This design was run with a modified .lib file in place of the original IHP SG13G2 PDK's. Gate delays, capacitances and power were changed (see the excerpt below), so these are not the results of the original IHP SG13G2. The PDK's .lef, .gds and wire RC files are unchanged.

[config.mk]
export PLATFORM = ihp-sg13g2
export DESIGN_NAME = pc_redirect_ctrl
export DESIGN_NICKNAME = d
export VERILOG_FILES = /design/src/rtl/pc_ctrl_pkg.sv /design/src/rtl/sat_counter.sv /design/src/rtl/pc_redirect_ctrl.sv
export SDC_FILE = /design/constraint.sdc
export NUM_CORES = 1
export LEC_CHECK = 0
export BUFFER_PORTS_ARGS = -buffer_cell sg13g2_buf_2
export CAP_MARGIN = 5
export CORE_MARGIN = 25
export CORE_UTILIZATION = 51
export DETAILED_ROUTE_END_ITERATION = 6
export LIB_FILES = /design/modified/sg13g2_stdcell_typ_1p20V_25C.lib
export PLACE_DENSITY_LB_ADDON = 0.12
export SYNTH_ARGS = -nofsm -noshare
export SYNTH_HDL_FRONTEND = slang
export SYNTH_SLANG_ARGS = --single-unit
[constraint.sdc]
create_clock -name clk -period 1.3 [get_ports clk]
set_clock_uncertainty 0.15 [all_clocks]
set_input_delay 0.065 -clock clk [delete_from_list [all_inputs] [get_ports clk]]
set_output_delay 0.065 -clock clk [all_outputs]
set_load 0.01 [all_outputs]
[src/rtl/pc_ctrl_pkg.sv]
// Shared types and constants for the fetch-stage PC redirect controller.
package pc_ctrl_pkg;

  typedef enum logic {
    RUN  = 1'b0,
    PEND = 1'b1
  } state_t;

  localparam int          INSTR_BYTES      = 4;
  localparam logic [31:0] DEFAULT_RESET_PC = 32'h0000_0000;

endpackage

[src/rtl/sat_counter.sv]
// Saturating up-counter; sticks at all-ones instead of wrapping.
module sat_counter #(
  parameter int W = 16
) (
  input  logic         clk,
  input  logic         rst,
  input  logic         inc,
  output logic [W-1:0] count
);

  logic [W-1:0] r_count;

  always_ff @(posedge clk) begin
    if (rst) begin
      r_count <= '0;
    end else if (inc && (r_count != {W{1'b1}})) begin
      r_count <= r_count + W'(1);
    end
  end

  assign count = r_count;

endmodule

[src/rtl/pc_redirect_ctrl.sv]
// Fetch-stage PC owner: advances, holds on stalls/imem wait, takes EX redirects,
// and drives IF/ID and ID/EX stall/flush controls plus stall/redirect counters.
module pc_redirect_ctrl
  import pc_ctrl_pkg::*;
#(
  parameter logic [31:0] RESET_PC = DEFAULT_RESET_PC,
  parameter int          CNT_W    = 16
) (
  input  logic             clk,
  input  logic             rst,
  input  logic             redirect_valid,
  input  logic [31:0]      redirect_target,
  input  logic             load_use,
  input  logic             imem_ready,
  output logic             imem_req,
  output logic [31:0]      PC_F,
  output logic             fetch_valid,
  output logic             stall_F,
  output logic             stall_D,
  output logic             flush_D,
  output logic             flush_E,
  output logic             misalign,
  output logic [CNT_W-1:0] stall_cnt,
  output logic [CNT_W-1:0] redirect_cnt
);

  state_t      r_state;
  state_t      w_state_next;
  logic [31:0] r_pc;
  logic [31:0] w_pc_next;
  logic [31:0] r_pend_target;
  logic [31:0] w_pend_next;
  logic [31:0] w_aligned;
  logic        w_stall_inc;
  logic        w_redirect_inc;

  always_comb begin
    w_aligned      = {redirect_target[31:2], 2'b00};
    w_state_next   = r_state;
    w_pc_next      = r_pc;
    w_pend_next    = r_pend_target;
    w_stall_inc    = 1'b0;
    w_redirect_inc = 1'b0;
    imem_req       = !rst;
    fetch_valid    = 1'b0;
    stall_F        = 1'b0;
    stall_D        = 1'b0;
    flush_D        = 1'b0;
    flush_E        = 1'b0;
    misalign       = 1'b0;

    if (!rst) begin
      unique case (r_state)
        RUN: begin
          fetch_valid = imem_ready && !redirect_valid && !load_use;
          if (redirect_valid) begin
            flush_D        = 1'b1;
            flush_E        = 1'b1;
            misalign       = (redirect_target[1:0] != 2'b00);
            w_redirect_inc = 1'b1;
            // PC may only move once the outstanding fetch has been answered
            if (imem_ready) begin
              w_pc_next = w_aligned;
            end else begin
              w_pend_next  = w_aligned;
              w_state_next = PEND;
            end
          end else if (load_use) begin
            stall_F     = 1'b1;
            stall_D     = 1'b1;
            flush_E     = 1'b1;
            w_stall_inc = 1'b1;
          end else if (imem_ready) begin
            w_pc_next = r_pc + 32'(INSTR_BYTES);
          end
        end
        PEND: begin
          flush_D = 1'b1;
          if (redirect_valid) begin
            flush_E        = 1'b1;
            misalign       = (redirect_target[1:0] != 2'b00);
            w_redirect_inc = 1'b1;
            w_pend_next    = w_aligned;
          end else if (load_use) begin
            stall_D     = 1'b1;
            flush_E     = 1'b1;
            w_stall_inc = 1'b1;
          end
          if (imem_ready) begin
            w_pc_next    = redirect_valid ? w_aligned : r_pend_target;
            w_state_next = RUN;
          end
        end
        default: begin
          w_state_next = RUN;
        end
      endcase
    end
  end

  always_ff @(posedge clk) begin
    if (rst) begin
      r_state       <= RUN;
      r_pc          <= RESET_PC;
      r_pend_target <= '0;
    end else begin
      r_state       <= w_state_next;
      r_pc          <= w_pc_next;
      r_pend_target <= w_pend_next;
    end
  end

  assign PC_F = r_pc;

  sat_counter #(.W(CNT_W)) u_stall_cnt (
    .clk   (clk),
    .rst   (rst),
    .inc   (w_stall_inc),
    .count (stall_cnt)
  );

  sat_counter #(.W(CNT_W)) u_redirect_cnt (
    .clk   (clk),
    .rst   (rst),
    .inc   (w_redirect_inc),
    .count (redirect_cnt)
  );

endmodule

[ihp-sg13g2_excerpts/config.mk]
# Excerpt of ihp-sg13g2/config.mk
# A value set with ?= is a default, which the design's own settings replace.
export DONT_USE_CELLS += \
sg13g2_lgcp_1 \
sg13g2_sighold \
sg13g2_slgcp_1 \
sg13g2_dfrbp_2
export CORE_MARGIN ?= 17.5
export PLACE_DENSITY ?= 0.65
export MIN_ROUTING_LAYER    ?= Metal2
export MAX_ROUTING_LAYER    ?= Metal5
[ihp-sg13g2_excerpts/tech.lef]
# Excerpt of ihp-sg13g2/lef/sg13g2_tech.lef
LAYER Metal2
  TYPE ROUTING ;
  DIRECTION VERTICAL ;
  PITCH 0.48 ;
  WIDTH 0.20 ;
END Metal2
LAYER Metal3
  TYPE ROUTING ;
  DIRECTION HORIZONTAL ;
  PITCH 0.42 ;
  WIDTH 0.20 ;
END Metal3
LAYER Metal4
  TYPE ROUTING ;
  DIRECTION VERTICAL ;
  PITCH 0.48 ;
  WIDTH 0.20 ;
END Metal4
LAYER Metal5
  TYPE ROUTING ;
  DIRECTION HORIZONTAL ;
  PITCH 0.42 ;
  WIDTH 0.20 ;
END Metal5
# Excerpt of ihp-sg13g2/lef/sg13g2_stdcell.lef
SITE CoreSite
  CLASS CORE ;
  SIZE 0.48 BY 3.78 ;
END CoreSite
[ihp-sg13g2_excerpts/setRC.tcl]
# Excerpt of ihp-sg13g2/setRC.tcl
# Resistance in kohm and capacitance in pF, per um of wire. Final timing uses extracted values instead.
set_layer_rc -layer Metal2 -resistance 2.53519E-03 -capacitance 1.69121E-04
set_layer_rc -layer Metal3 -resistance 1.54329E-03 -capacitance 1.82832E-04
set_layer_rc -layer Metal4 -resistance 6.31424E-04 -capacitance 1.66454E-04
set_layer_rc -layer Metal5 -resistance 6.84051E-04 -capacitance 8.57431E-05
set_wire_rc -signal -resistance 2.07259E-03 -capacitance 1.73072E-04
set_wire_rc -clock -resistance 2.48603E-03 -capacitance 1.44812E-04
[ihp-sg13g2_excerpts/modified/cells.lib]
/* Modified .lib (not the original IHP SG13G2 values) */
/* Excerpt of the modified library that the flow read. It holds, for a selection of cell families,
   the type with the most total area after synthesis. It also covers part of the worst setup path
   after layout. Delay tables are given for some arcs of that path, cut to the rows and columns near
   its slews and loads. Of an arc's conditions, only those that set its delay on the path are kept.
   Further tables are examples, with their first few index points only. Other cells, attributes and
   tables are omitted. */
/* /design/modified/sg13g2_stdcell_typ_1p20V_25C.lib (modified) */
library (sg13g2_stdcell_typ_1p20V_25C) {
  delay_model : table_lookup;
  capacitive_load_unit (1,pf);
  leakage_power_unit : "1pW";
  time_unit : "1ns";
  voltage_unit : "1V";
  nom_voltage : 1.2;
  power_lut_template (POWER_7x7ds1) {
    variable_1 : input_transition_time;
    variable_2 : total_output_net_capacitance;
  }
  lu_table_template (TIMING_DELAY_7x7ds1) {
    variable_1 : input_net_transition;
    variable_2 : total_output_net_capacitance;
  }
  power_lut_template (passive_POWER_7x1ds1) {
    variable_1 : input_transition_time;
  }
  cell (sg13g2_a21o_1) {
    area : 12.7008;
    pin (X) {
      direction : "output";
      function : "((A1*A2)+B1)";
      timing () {
        related_pin : "A2";
        timing_sense : positive_unate;
        timing_type : combinational;
        when : "!B1";
        cell_fall (TIMING_DELAY_7x7ds1) {
          index_1 ("0.0186, 0.0966");
          index_2 ("0.001, 0.0234");
          values ( \
            "0.109603, 0.179886", \
            "0.143666, 0.214667" \
          );
        }
      }
    }
    pin (A1) {
      direction : "input";
      capacitance : 0.00309804;
    }
    pin (A2) {
      direction : "input";
      capacitance : 0.00320037;
    }
    pin (B1) {
      direction : "input";
      capacitance : 0.00300006;
    }
  }
  cell (sg13g2_a21oi_1) {
    area : 9.072;
    cell_leakage_power : 135.083;
    pin (Y) {
      direction : "output";
      function : "!((A1*A2)+B1)";
      internal_power () {
        related_pin : "B1";
        rise_power (POWER_7x7ds1) {
          index_1 ("0.0186, 0.0966, 0.174");
          index_2 ("0.001, 0.0234");
          values ( \
            "0.0029985, 0.00359676", \
            "0.00291902, 0.00326401", \
            "0.00312493, 0.00316166" \
          );
        }
      }
    }
    pin (A1) {
      direction : "input";
      capacitance : 0.00343587;
    }
    pin (A2) {
      direction : "input";
      capacitance : 0.00347642;
    }
    pin (B1) {
      direction : "input";
      capacitance : 0.00328125;
    }
  }
  cell (sg13g2_and3_1) {
    area : 12.7008;
    cell_leakage_power : 183.328;
    pin (X) {
      direction : "output";
      function : "(A*B*C)";
    }
    pin (A) {
      direction : "input";
      capacitance : 0.00197786;
    }
    pin (B) {
      direction : "input";
      capacitance : 0.00196124;
    }
    pin (C) {
      direction : "input";
      capacitance : 0.00196753;
    }
  }
  cell (sg13g2_and4_1) {
    area : 14.5152;
    pin (X) {
      direction : "output";
      function : "(A*B*C*D)";
      timing () {
        related_pin : "D";
        timing_sense : positive_unate;
        timing_type : combinational;
        cell_rise (TIMING_DELAY_7x7ds1) {
          index_1 ("0.0186, 0.0966, 0.174");
          index_2 ("0.001, 0.0234");
          values ( \
            "0.142462, 0.226965", \
            "0.170971, 0.255865", \
            "0.19191, 0.27787" \
          );
        }
      }
    }
    pin (A) {
      direction : "input";
      capacitance : 0.00184842;
    }
    pin (B) {
      direction : "input";
      capacitance : 0.00194672;
    }
    pin (C) {
      direction : "input";
      capacitance : 0.00194313;
    }
    pin (D) {
      direction : "input";
      capacitance : 0.00194934;
    }
  }
  cell (sg13g2_buf_1) {
    area : 7.2576;
    cell_leakage_power : 184.229;
    pin (X) {
      direction : "output";
      function : "A";
      timing () {
        related_pin : "A";
        timing_sense : positive_unate;
        timing_type : combinational;
        cell_rise (TIMING_DELAY_7x7ds1) {
          index_1 ("0.0186, 0.0966, 0.174");
          index_2 ("0.001, 0.0234, 0.039");
          values ( \
            "0.0352876, 0.0818736, 0.112813", \
            "0.0589118, 0.105952, 0.136941", \
            "0.0736895, 0.121253, 0.152184" \
          );
        }
      }
    }
    pin (A) {
      direction : "input";
      capacitance : 0.00235393;
    }
  }
  cell (sg13g2_dfrbpq_1) {
    area : 48.9888;
    cell_leakage_power : 1163.98;
    pin (Q) {
      direction : "output";
      function : "IQ";
      timing () {
        related_pin : "CLK";
        timing_sense : non_unate;
        timing_type : rising_edge;
        cell_rise (TIMING_DELAY_7x7ds1) {
          index_1 ("0.0186, 0.0966, 0.174");
          index_2 ("0.001, 0.0234");
          values ( \
            "0.110982, 0.157305", \
            "0.137657, 0.184388", \
            "0.155882, 0.202527" \
          );
        }
      }
    }
    pin (CLK) {
      direction : "input";
      capacitance : 0.00307434;
      internal_power () {
        rise_power (passive_POWER_7x1ds1) {
          index_1 ("0.0186, 0.0966, 0.174");
          values ( \
            "0.00905838, 0.00874161, 0.00876326" \
          );
        }
      }
    }
    pin (D) {
      direction : "input";
      capacitance : 0.00157578;
    }
    pin (RESET_B) {
      direction : "input";
      capacitance : 0.00564619;
    }
    ff (IQ,IQN) {
      clear : "RESET_B'";
      clocked_on : "CLK";
      next_state : "D";
    }
  }
  cell (sg13g2_inv_1) {
    area : 5.4432;
    cell_leakage_power : 124.116;
    pin (Y) {
      direction : "output";
      function : "!(A)";
      timing () {
        related_pin : "A";
        timing_sense : negative_unate;
        timing_type : combinational;
        cell_rise (TIMING_DELAY_7x7ds1) {
          index_1 ("0.0186, 0.0966, 0.174");
          index_2 ("0.001, 0.0234, 0.039");
          values ( \
            "0.0259115, 0.10697, 0.161453", \
            "0.0501901, 0.160498, 0.217151", \
            "0.0623187, 0.202898, 0.266159" \
          );
        }
      }
    }
    pin (A) {
      direction : "input";
      capacitance : 0.00252336;
    }
  }
  cell (sg13g2_mux2_1) {
    area : 18.144;
    cell_leakage_power : 293.143;
    pin (X) {
      direction : "output";
      function : "(!S*A0)+(S*A1)";
      timing () {
        related_pin : "S";
        timing_sense : positive_unate;
        timing_type : combinational;
        when : "(!A0 * A1)";
        cell_fall (TIMING_DELAY_7x7ds1) {
          index_1 ("0.0186, 0.0966");
          index_2 ("0.001, 0.0234, 0.039");
          values ( \
            "0.137453, 0.221111, 0.266936", \
            "0.176174, 0.260121, 0.306418" \
          );
        }
      }
    }
    pin (A0) {
      direction : "input";
      capacitance : 0.00228005;
    }
    pin (A1) {
      direction : "input";
      capacitance : 0.00236538;
    }
    pin (S) {
      direction : "input";
      capacitance : 0.00414125;
    }
  }
  cell (sg13g2_nand2_1) {
    area : 7.2576;
    cell_leakage_power : 121.056;
    pin (Y) {
      direction : "output";
      function : "!(A*B)";
      internal_power () {
        related_pin : "B";
        rise_power (POWER_7x7ds1) {
          index_1 ("0.0186, 0.0966, 0.174");
          index_2 ("0.001, 0.0234");
          values ( \
            "0.00234014, 0.00251714", \
            "0.00215713, 0.00235383", \
            "0.0022967, 0.00227985" \
          );
        }
      }
    }
    pin (A) {
      direction : "input";
      capacitance : 0.00256848;
    }
    pin (B) {
      direction : "input";
      capacitance : 0.00265053;
    }
  }
  cell (sg13g2_nand4_1) {
    area : 10.8864;
    pin (Y) {
      direction : "output";
      function : "!(A*B*C*D)";
      timing () {
        related_pin : "C";
        timing_sense : negative_unate;
        timing_type : combinational;
        cell_fall (TIMING_DELAY_7x7ds1) {
          index_1 ("0.0186, 0.0966");
          index_2 ("0.001, 0.0234, 0.039");
          values ( \
            "0.0649356, 0.210833, 0.311289", \
            "0.0859688, 0.235424, 0.336221" \
          );
        }
      }
    }
    pin (A) {
      direction : "input";
      capacitance : 0.00255522;
    }
    pin (B) {
      direction : "input";
      capacitance : 0.0026792;
    }
    pin (C) {
      direction : "input";
      capacitance : 0.00269587;
    }
    pin (D) {
      direction : "input";
      capacitance : 0.00266941;
    }
  }
  cell (sg13g2_nor2_1) {
    area : 7.2576;
    cell_leakage_power : 118.581;
    pin (Y) {
      direction : "output";
      function : "!(A+B)";
      timing () {
        related_pin : "A";
        timing_sense : negative_unate;
        timing_type : combinational;
        cell_rise (TIMING_DELAY_7x7ds1) {
          index_1 ("0.0186, 0.0966");
          index_2 ("0.001, 0.0234");
          values ( \
            "0.0285246, 0.117584", \
            "0.0446152, 0.138747" \
          );
        }
      }
    }
    pin (A) {
      direction : "input";
      capacitance : 0.00261498;
    }
    pin (B) {
      direction : "input";
      capacitance : 0.00251039;
    }
  }
  cell (sg13g2_o21ai_1) {
    area : 9.072;
    cell_leakage_power : 260.878;
    pin (Y) {
      direction : "output";
      function : "!((A1+A2)*B1)";
      timing () {
        related_pin : "A1";
        timing_sense : negative_unate;
        timing_type : combinational;
        cell_rise (TIMING_DELAY_7x7ds1) {
          index_1 ("0.0186, 0.0966, 0.174");
          index_2 ("0.001, 0.0234, 0.039");
          values ( \
            "0.0594889, 0.199028, 0.294576", \
            "0.08486, 0.227868, 0.323668", \
            "0.101357, 0.252551, 0.348701" \
          );
        }
      }
    }
    pin (A1) {
      direction : "input";
      capacitance : 0.00337155;
    }
    pin (A2) {
      direction : "input";
      capacitance : 0.0033406;
    }
    pin (B1) {
      direction : "input";
      capacitance : 0.00320963;
    }
  }
  cell (sg13g2_or2_1) {
    area : 9.072;
    cell_leakage_power : 256.216;
    pin (X) {
      direction : "output";
      function : "(A+B)";
    }
    pin (A) {
      direction : "input";
      capacitance : 0.00232062;
    }
    pin (B) {
      direction : "input";
      capacitance : 0.00215929;
    }
  }
  cell (sg13g2_or4_1) {
    area : 14.5152;
    pin (X) {
      direction : "output";
      function : "(A+B+C+D)";
      timing () {
        related_pin : "B";
        timing_sense : positive_unate;
        timing_type : combinational;
        cell_fall (TIMING_DELAY_7x7ds1) {
          index_1 ("0.0966, 0.174");
          index_2 ("0.001, 0.0234");
          values ( \
            "0.18083, 0.256599", \
            "0.198062, 0.274361" \
          );
        }
      }
    }
    pin (A) {
      direction : "input";
      capacitance : 0.00243258;
    }
    pin (B) {
      direction : "input";
      capacitance : 0.00234732;
    }
    pin (C) {
      direction : "input";
      capacitance : 0.00231653;
    }
    pin (D) {
      direction : "input";
      capacitance : 0.00223935;
    }
  }
  cell (sg13g2_tiehi) {
    area : 7.2576;
    cell_leakage_power : 76.6473;
    pin (L_HI) {
      direction : "output";
      function : "1";
    }
  }
  cell (sg13g2_xnor2_1) {
    area : 14.5152;
    cell_leakage_power : 399.272;
    pin (Y) {
      direction : "output";
      function : "!(A^B)";
      timing () {
        related_pin : "A";
        timing_sense : non_unate;
        timing_type : combinational;
        cell_rise (TIMING_DELAY_7x7ds1) {
          index_1 ("0.0186, 0.0966, 0.174");
          index_2 ("0.001, 0.0234, 0.039");
          values ( \
            "0.0429729, 0.147268, 0.218314", \
            "0.0647309, 0.172681, 0.244014", \
            "0.0782473, 0.19463, 0.26658" \
          );
        }
      }
    }
    pin (A) {
      direction : "input";
      capacitance : 0.00455365;
    }
    pin (B) {
      direction : "input";
      capacitance : 0.00412153;
    }
  }
}
(results with the modified .lib)
Word-level counts from Yosys, hierarchy flattened --
Index checks and enable logic that the tools add are counted.
Operators by class: add/subtract/negate cells 3, equal/unequal tests 7, muxes and demuxes 28, bitwise logic cells 1, reduce and logical (&&, ||, !) cells 10
Operators with widths (count):
- 2-to-1 mux 32 bit | 8
- case mux 32 bit (2 select lines) | 2
- adder 16 x 1 -> 16 bit (second input constant) | 2
- adder 32 x 3 -> 32 bit (second input constant) | 1
- != test 16 bit (second input constant) | 2
- 2-to-1 mux 1 bit | 16
- != test 2 bit (second input constant) | 4
- logical AND 1 bit | 4
- case mux 1 bit (2 select lines) | 2
- zero test 1 bit | 3
- != test 3 bit (second input constant) | 1
- AND reduction 3 bit | 1
- AND reduction 2 bit | 1
- nonzero test 2 bit | 1
- inverter 1 bit | 1
Word-level totals: register bits 97, output and inout bits 71, logic and storage cells 54

Longest topological paths before layout --
depth in word-level cells 5, mapped depth 8

By module --
From an unflattened synthesis, not the netlist that was laid out.
Second synthesis, totals: cell total of the unflattened synthesis 733, area total of the unflattened synthesis 10587.9 sq um
By module, submodules not included:
- pc_redirect_ctrl | instances 1, cells each 539, area an instance 7438.1 sq um
- sat_counter | instances 2, cells each 97, area an instance 1574.9 sq um

Least setup slack after synthesis --
No wires, ideal clock.
path kind register to register, start register r_pc[4], in the netlist PC_F[4], end register r_pc[31], in the netlist PC_F[31], setup time 0.085 ns, arrival 0.984 ns, data required time 1.065 ns, path slack 0.081 ns, stages on the path, launching flop included 7, period minus slack after synthesis 1.219 ns, cell sequence dfrbpq_1 -> and4_2 -> nand4_1 -> buf_4 -> or4_1 -> mux2_1 -> a21o_1
On the way: word-level cells in the longest chain between the ends 5
RTL lines:
- start, declared | line pc_redirect_ctrl.sv:29 | logic [31:0] r_pc;
- start signal, assigned | line pc_redirect_ctrl.sv:108 | r_pc <= w_pc_next;
- adder 32 x 3 -> 32 bit | line pc_redirect_ctrl.sv:74 | w_pc_next = r_pc + 32'(INSTR_BYTES);
- 2-to-1 mux 32 bit | line pc_redirect_ctrl.sv:73 | end else if (imem_ready) begin
- 2-to-1 mux 32 bit | line pc_redirect_ctrl.sv:68 | end else if (load_use) begin
- 2-to-1 mux 32 bit | line pc_redirect_ctrl.sv:56 | if (redirect_valid) begin
- case mux 32 bit (2 select lines) | line pc_redirect_ctrl.sv:53 | unique case (r_state)
No other way between the ends. The select of a mux whose other input is x is not followed. A chain may end at the register's enable or synchronous reset.

Worst setup path after layout --
start register r_pc[12], in the netlist PC_F[12], end register r_pc[31], in the netlist PC_F[31]
Same word-level chain as after synthesis.

Cells and area after synthesis, for the excerpt's cell types --
Cells by type:
- dfrbpq_1 | count 97, area 4751.9 sq um
- nand2_1 | count 100, area 725.8 sq um
- a21oi_1 | count 70, area 635.0 sq um
- nor2_1 | count 61, area 442.7 sq um
- o21ai_1 | count 45, area 408.2 sq um
- buf_1 | count 46, area 333.8 sq um
- nand4_1 | count 19, area 206.8 sq um
- a21o_1 | count 13, area 165.1 sq um
- and3_1 | count 12, area 152.4 sq um
- inv_1 | count 24, area 130.6 sq um
- xnor2_1 | count 9, area 130.6 sq um
- and4_1 | count 8, area 116.1 sq um
- mux2_1 | count 5, area 90.7 sq um
- or2_1 | count 4, area 36.3 sq um
- or4_1 | count 1, area 14.5 sq um
- tiehi | count 1, area 7.3 sq um
- other types (16) | count 173, area 1807.9 sq um
- all cells | count 688, area 10156.0 sq um

Cell delays on the worst setup path of the routed design --
Extracted parasitics: loads include the wires, and delays are computed at the effective capacitance, not at the whole load.
Launch: path kind register to register, launch clock arrival 0.1964 ns
Arc by arc:
- dfrbpq_1 | pins CLK->Q, transitions rise->rise, wire delay to the input 0.0000 ns, input transition 0.0189 ns, load 0.0122 pF, cell delay 0.1342 ns
- and4_1 | pins D->X, transitions rise->rise, wire delay to the input 0.0001 ns, input transition 0.0415 ns, load 0.0176 pF, cell delay 0.2132 ns
- nand4_1 | pins C->Y, transitions rise->fall, wire delay to the input 0.0004 ns, input transition 0.0958 ns, load 0.0133 pF, cell delay 0.1674 ns
- or4_1 | pins B->X, transitions fall->fall, wire delay to the input 0.0003 ns, input transition 0.1455 ns, load 0.0110 pF, cell delay 0.2258 ns
- mux2_1 | pins S->X, transitions fall->fall, wire delay to the input 0.0001 ns, input transition 0.0586 ns, load 0.0039 pF, cell delay 0.1680 ns
- a21o_1 | pins A2->X, transitions fall->fall, wire delay to the input 0.0000 ns, input transition 0.0474 ns, load 0.0034 pF, cell delay 0.1298 ns
End of the path: arrival 1.2357 ns, data required time 1.2738 ns, path slack 0.0380 ns

(results with the modified .lib)
==> run_results.csv <==
group,metric,value,unit
power,power,6.734,mW
power,p_comb_share,9.0,%
floorplan,die_w,191.1,um
drt,via_count,5790,
logic_synthesis,syn_area_per_cell,14.76,um2
finish,fin_nets,1015,
sta,whs,0.06260,ns
logic_synthesis,netlist-cell-type-count,32,
clock_network,ctsLongestPathBuffers,2,
global_route,globalRouteTotalUtil,8.958,%
drt,route.detailed.wl_per_inst,24.43,um
power,ir_drop,0.009625,V
sta,drv_fanout,1,
power,power.switching,1.402,mW
power,power.share.clock,39.4,%
power,p_leak,646.0,nW
global_route,grt_pass1_wl,38070,um
floorplan,n_tap_cell,0,
outcome,status,"complete, but fails checks",
floorplan,start_util,53.07,%
sta,hold_viol_final,0,
sta,setup_viol,0,
finish,final_cell_mix,"buf_2, nand2_1, dfrbpq_1, tiehi, buf_1",
drt,routed.top_layer,"Metal5",
floorplan,core,19140,um2
power,p_int,5.332,mW
sta,finalSetupTns,0,ns
global_route,grt_pass1_vias,5763,
finish,diodes,0,
worst_setup_path,critPathArrivalTime,1.24,ns
logic_synthesis,synth_seq_cells,97,
drt,ant_nets,0,
worst_setup_path,crit_slowest_cell,"or4_1",
sta,max_freq,792.4,MHz
worst_setup_path,endpoint_kind,"flip-flop",
drt,avgViaCountPerCell,5.843,
worst_setup_path,slowest_delay,0.23,ns
drt,dr.pass1.iters,4,
logic_synthesis,syn_area,10160,um2
sta,rsz0062_at_grt,"no",
clock_network,tritoncts,"done",
clock_network,root_buffer,"buf_8",
logic_synthesis,synthTopCellsByArea,"dfrbpq_1, nand2_1, a21oi_1, nor2_1, o21ai_1",
sta,worst_pin_slew,0.2442,ns
floorplan,die_area,36530,um2
min_path,hold_path_class,"flip-flop to flip-flop",
floorplan,rows,36,
worst_setup_path,worst-path-buf-inv,0,
power,p_sw_share,20.82,%
finish,fin_util,70.40,%
finish,layout_commonest_cell,"buf_2",
logic_synthesis,ys_warn_count,1,
drt,drc,0,
sta,finalCritPeriodShare,97.07,%
logic_synthesis,dominantRegCellSynth,"dfrbpq_1",
worst_setup_path,critPathLaunchType,"flip-flop",
finish,area_delta_synth_final,32.65,%
placed_design,hpwl,19080,um
power,seqPwrFrac,51.7,%
drt,dr_wl_metal4,1105,um
flow_run,drv_cap,0,
clock_network,clock_sinks,97,
placed_design,portBuffers,107,
finish,drive_above_1_share,15.14,%
sta,setup_slack,0.03803,ns
global_route,grt_max_degree,17,
floorplan,die_h,191.1,um
power,power_density,499.8,nW/um2
logic_synthesis,synth_cells,688,
worst_setup_path,critPathMaxFanout,4,
worst_setup_path,crit_cells,5,
worst_setup_path,r2r_cells,5,
logic_synthesis,synth.top_cell.area_share,46.79,%
clock_network,numCtsBuffers,17,
sta,maxSlewViolCount,0,
drt,dr_wl_metal3,10360,um
min_path,holdPathStages,1,
worst_setup_path,crit_type,"flip-flop to flip-flop",
placed_design,place_ws,0.03981,ns
logic_synthesis,yosysSeqAreaShare,46.79,%
global_route,antenna_found_initial,0,
clock_network,h-tree-depth,4,
worst_setup_path,cp_cell_sequence,"and4_1, nand4_1, or4_1, mux2_1, a21o_1",
drt,wl_metal2,12720,um
clock_network,cts_setup_buffers,0,
sta,relSlewSlack,90.26,%
clock_network,clk_pin_slew_worst_paths,0.02,ns
floorplan,io_pins,108,
clock_network,clk_latency,0.21,ns
drt,drtIter0Drc,419,
placed_design,finalWeightedCongestion,0.5325,
sta,min_period,1.262,ns
global_route,grt_overflow,0,
drt,routed_wl,24210,um
logic_synthesis,yosysTopAreaCell,"dfrbpq_1",
worst_setup_path,required,1.27,ns
worst_setup_path,path_delay_family,"simple AND/OR/NAND/NOR gates",
outcome,violations,"max-fanout violations",
## power groups by stage
| stage | combinational (mW) | clock [mW] | sequential (mW) |
|---|---|---|---|
| floorplan | 0.309 | 0 | 3.50 |
| global placement | 0.526 | 0 | 3.49 |
| detailed placement | 0.536 | 0 | 3.50 |
| CTS | 0.596 | 2.69 | 3.48 |
| global route | 0.671 | 2.81 | 3.49 |
| finish | 0.604 | 2.65 | 3.48 |
## state kept, by name (all words and copies together) (netlist names)
signal                count
r_state                   1
PC_F                     32
u_stall_cnt.count        16
u_redirect_cnt.count     16
r_pend_target            32
## cells in the mapped netlist, types with 13 or more instances
library cell / count
nand2_1: 100
o21ai_1: 45
inv_1: 24
and2_1: 15
nor3_1: 27
nand4_1: 19
a21oi_1: 70
buf_1: 46
a22oi_1: 27
a21o_1: 13
nand3_1: 36
dfrbpq_1: 97
nor2_1: 61
nor2b_1: 18
## metrics by stage
step | cells | cell area [um2]
2_1_floorplan | 784 | 10850
3_3_place_gp | 923 | 12000
3_5_place_dp | 923 | 12000
4_1_cts | 991 | 13470
5_1_grt | 991 | 13470
6_report | 991 | 13470
## logic make-up (layout without fill, tap and decap cells)
kind of cell           count (synthesis)  in the layout  share of synthesized area (%)
buffers and inverters                 82            289                          6.164
flip-flops                            97             97                          46.79
AND/OR/NAND/NOR                      323            323                          27.73
XOR/XNOR                              16             16                          2.287
AO/OA/AOI/OAI                        164            164                          16.07
other                                  1             97                        0.07146
multiplexers                           5              5                         0.8933
## path summary, 6_finish.rpt
path	from	to	slack, ns
min reg2reg	r_pend_target[1]	r_pend_target[1]	0.06
max	PC_F[12]	PC_F[31]	0.04
min	r_pend_target[1]	r_pend_target[1]	0.06
max reg2reg	PC_F[12]	PC_F[31]	0.04
## routing by layer
| metal | GRT usage (%) | up-vias |
|---|---|---|
| Metal2 | 23.12 | 2603 |
| Metal5 | 0 | - |
| Metal4 | 0.06115 | 5 |
| Metal3 | 13.70 | 222 |
| Metal1 | - | 2960 |
## area by class of cell
| cell class | count | area, um2 |
|---|---|---|
| Tie cell | 97 | 704.0 |
| Multi-Input combinational cell | 508 | 4772 |
| Inverter | 25 | 137.9 |
| Fill cell | 939 | 5665 |
| Sequential cell | 97 | 4752 |
| Clock buffer | 32 | 885.4 |
| Timing Repair Buffer | 232 | 2223 |
## worst reg2reg max path, delay by kind of cell (launching register included)
kind,cells,stage delay (ns)
AOI/OAI and AO/OA,1,0.13
DFF,1,0.13
and+or+nand+nor,3,0.61
muxes,1,0.17
## what timing repair did
action / in CTS / in global routing
resized for setup: 0 / 2
setup endpoints to repair: 0 / 4
hold buffers: 36 / 0
endpoints found under the hold margin: 55 / 0
Note: power is estimated with default switching activity, not from simulation.
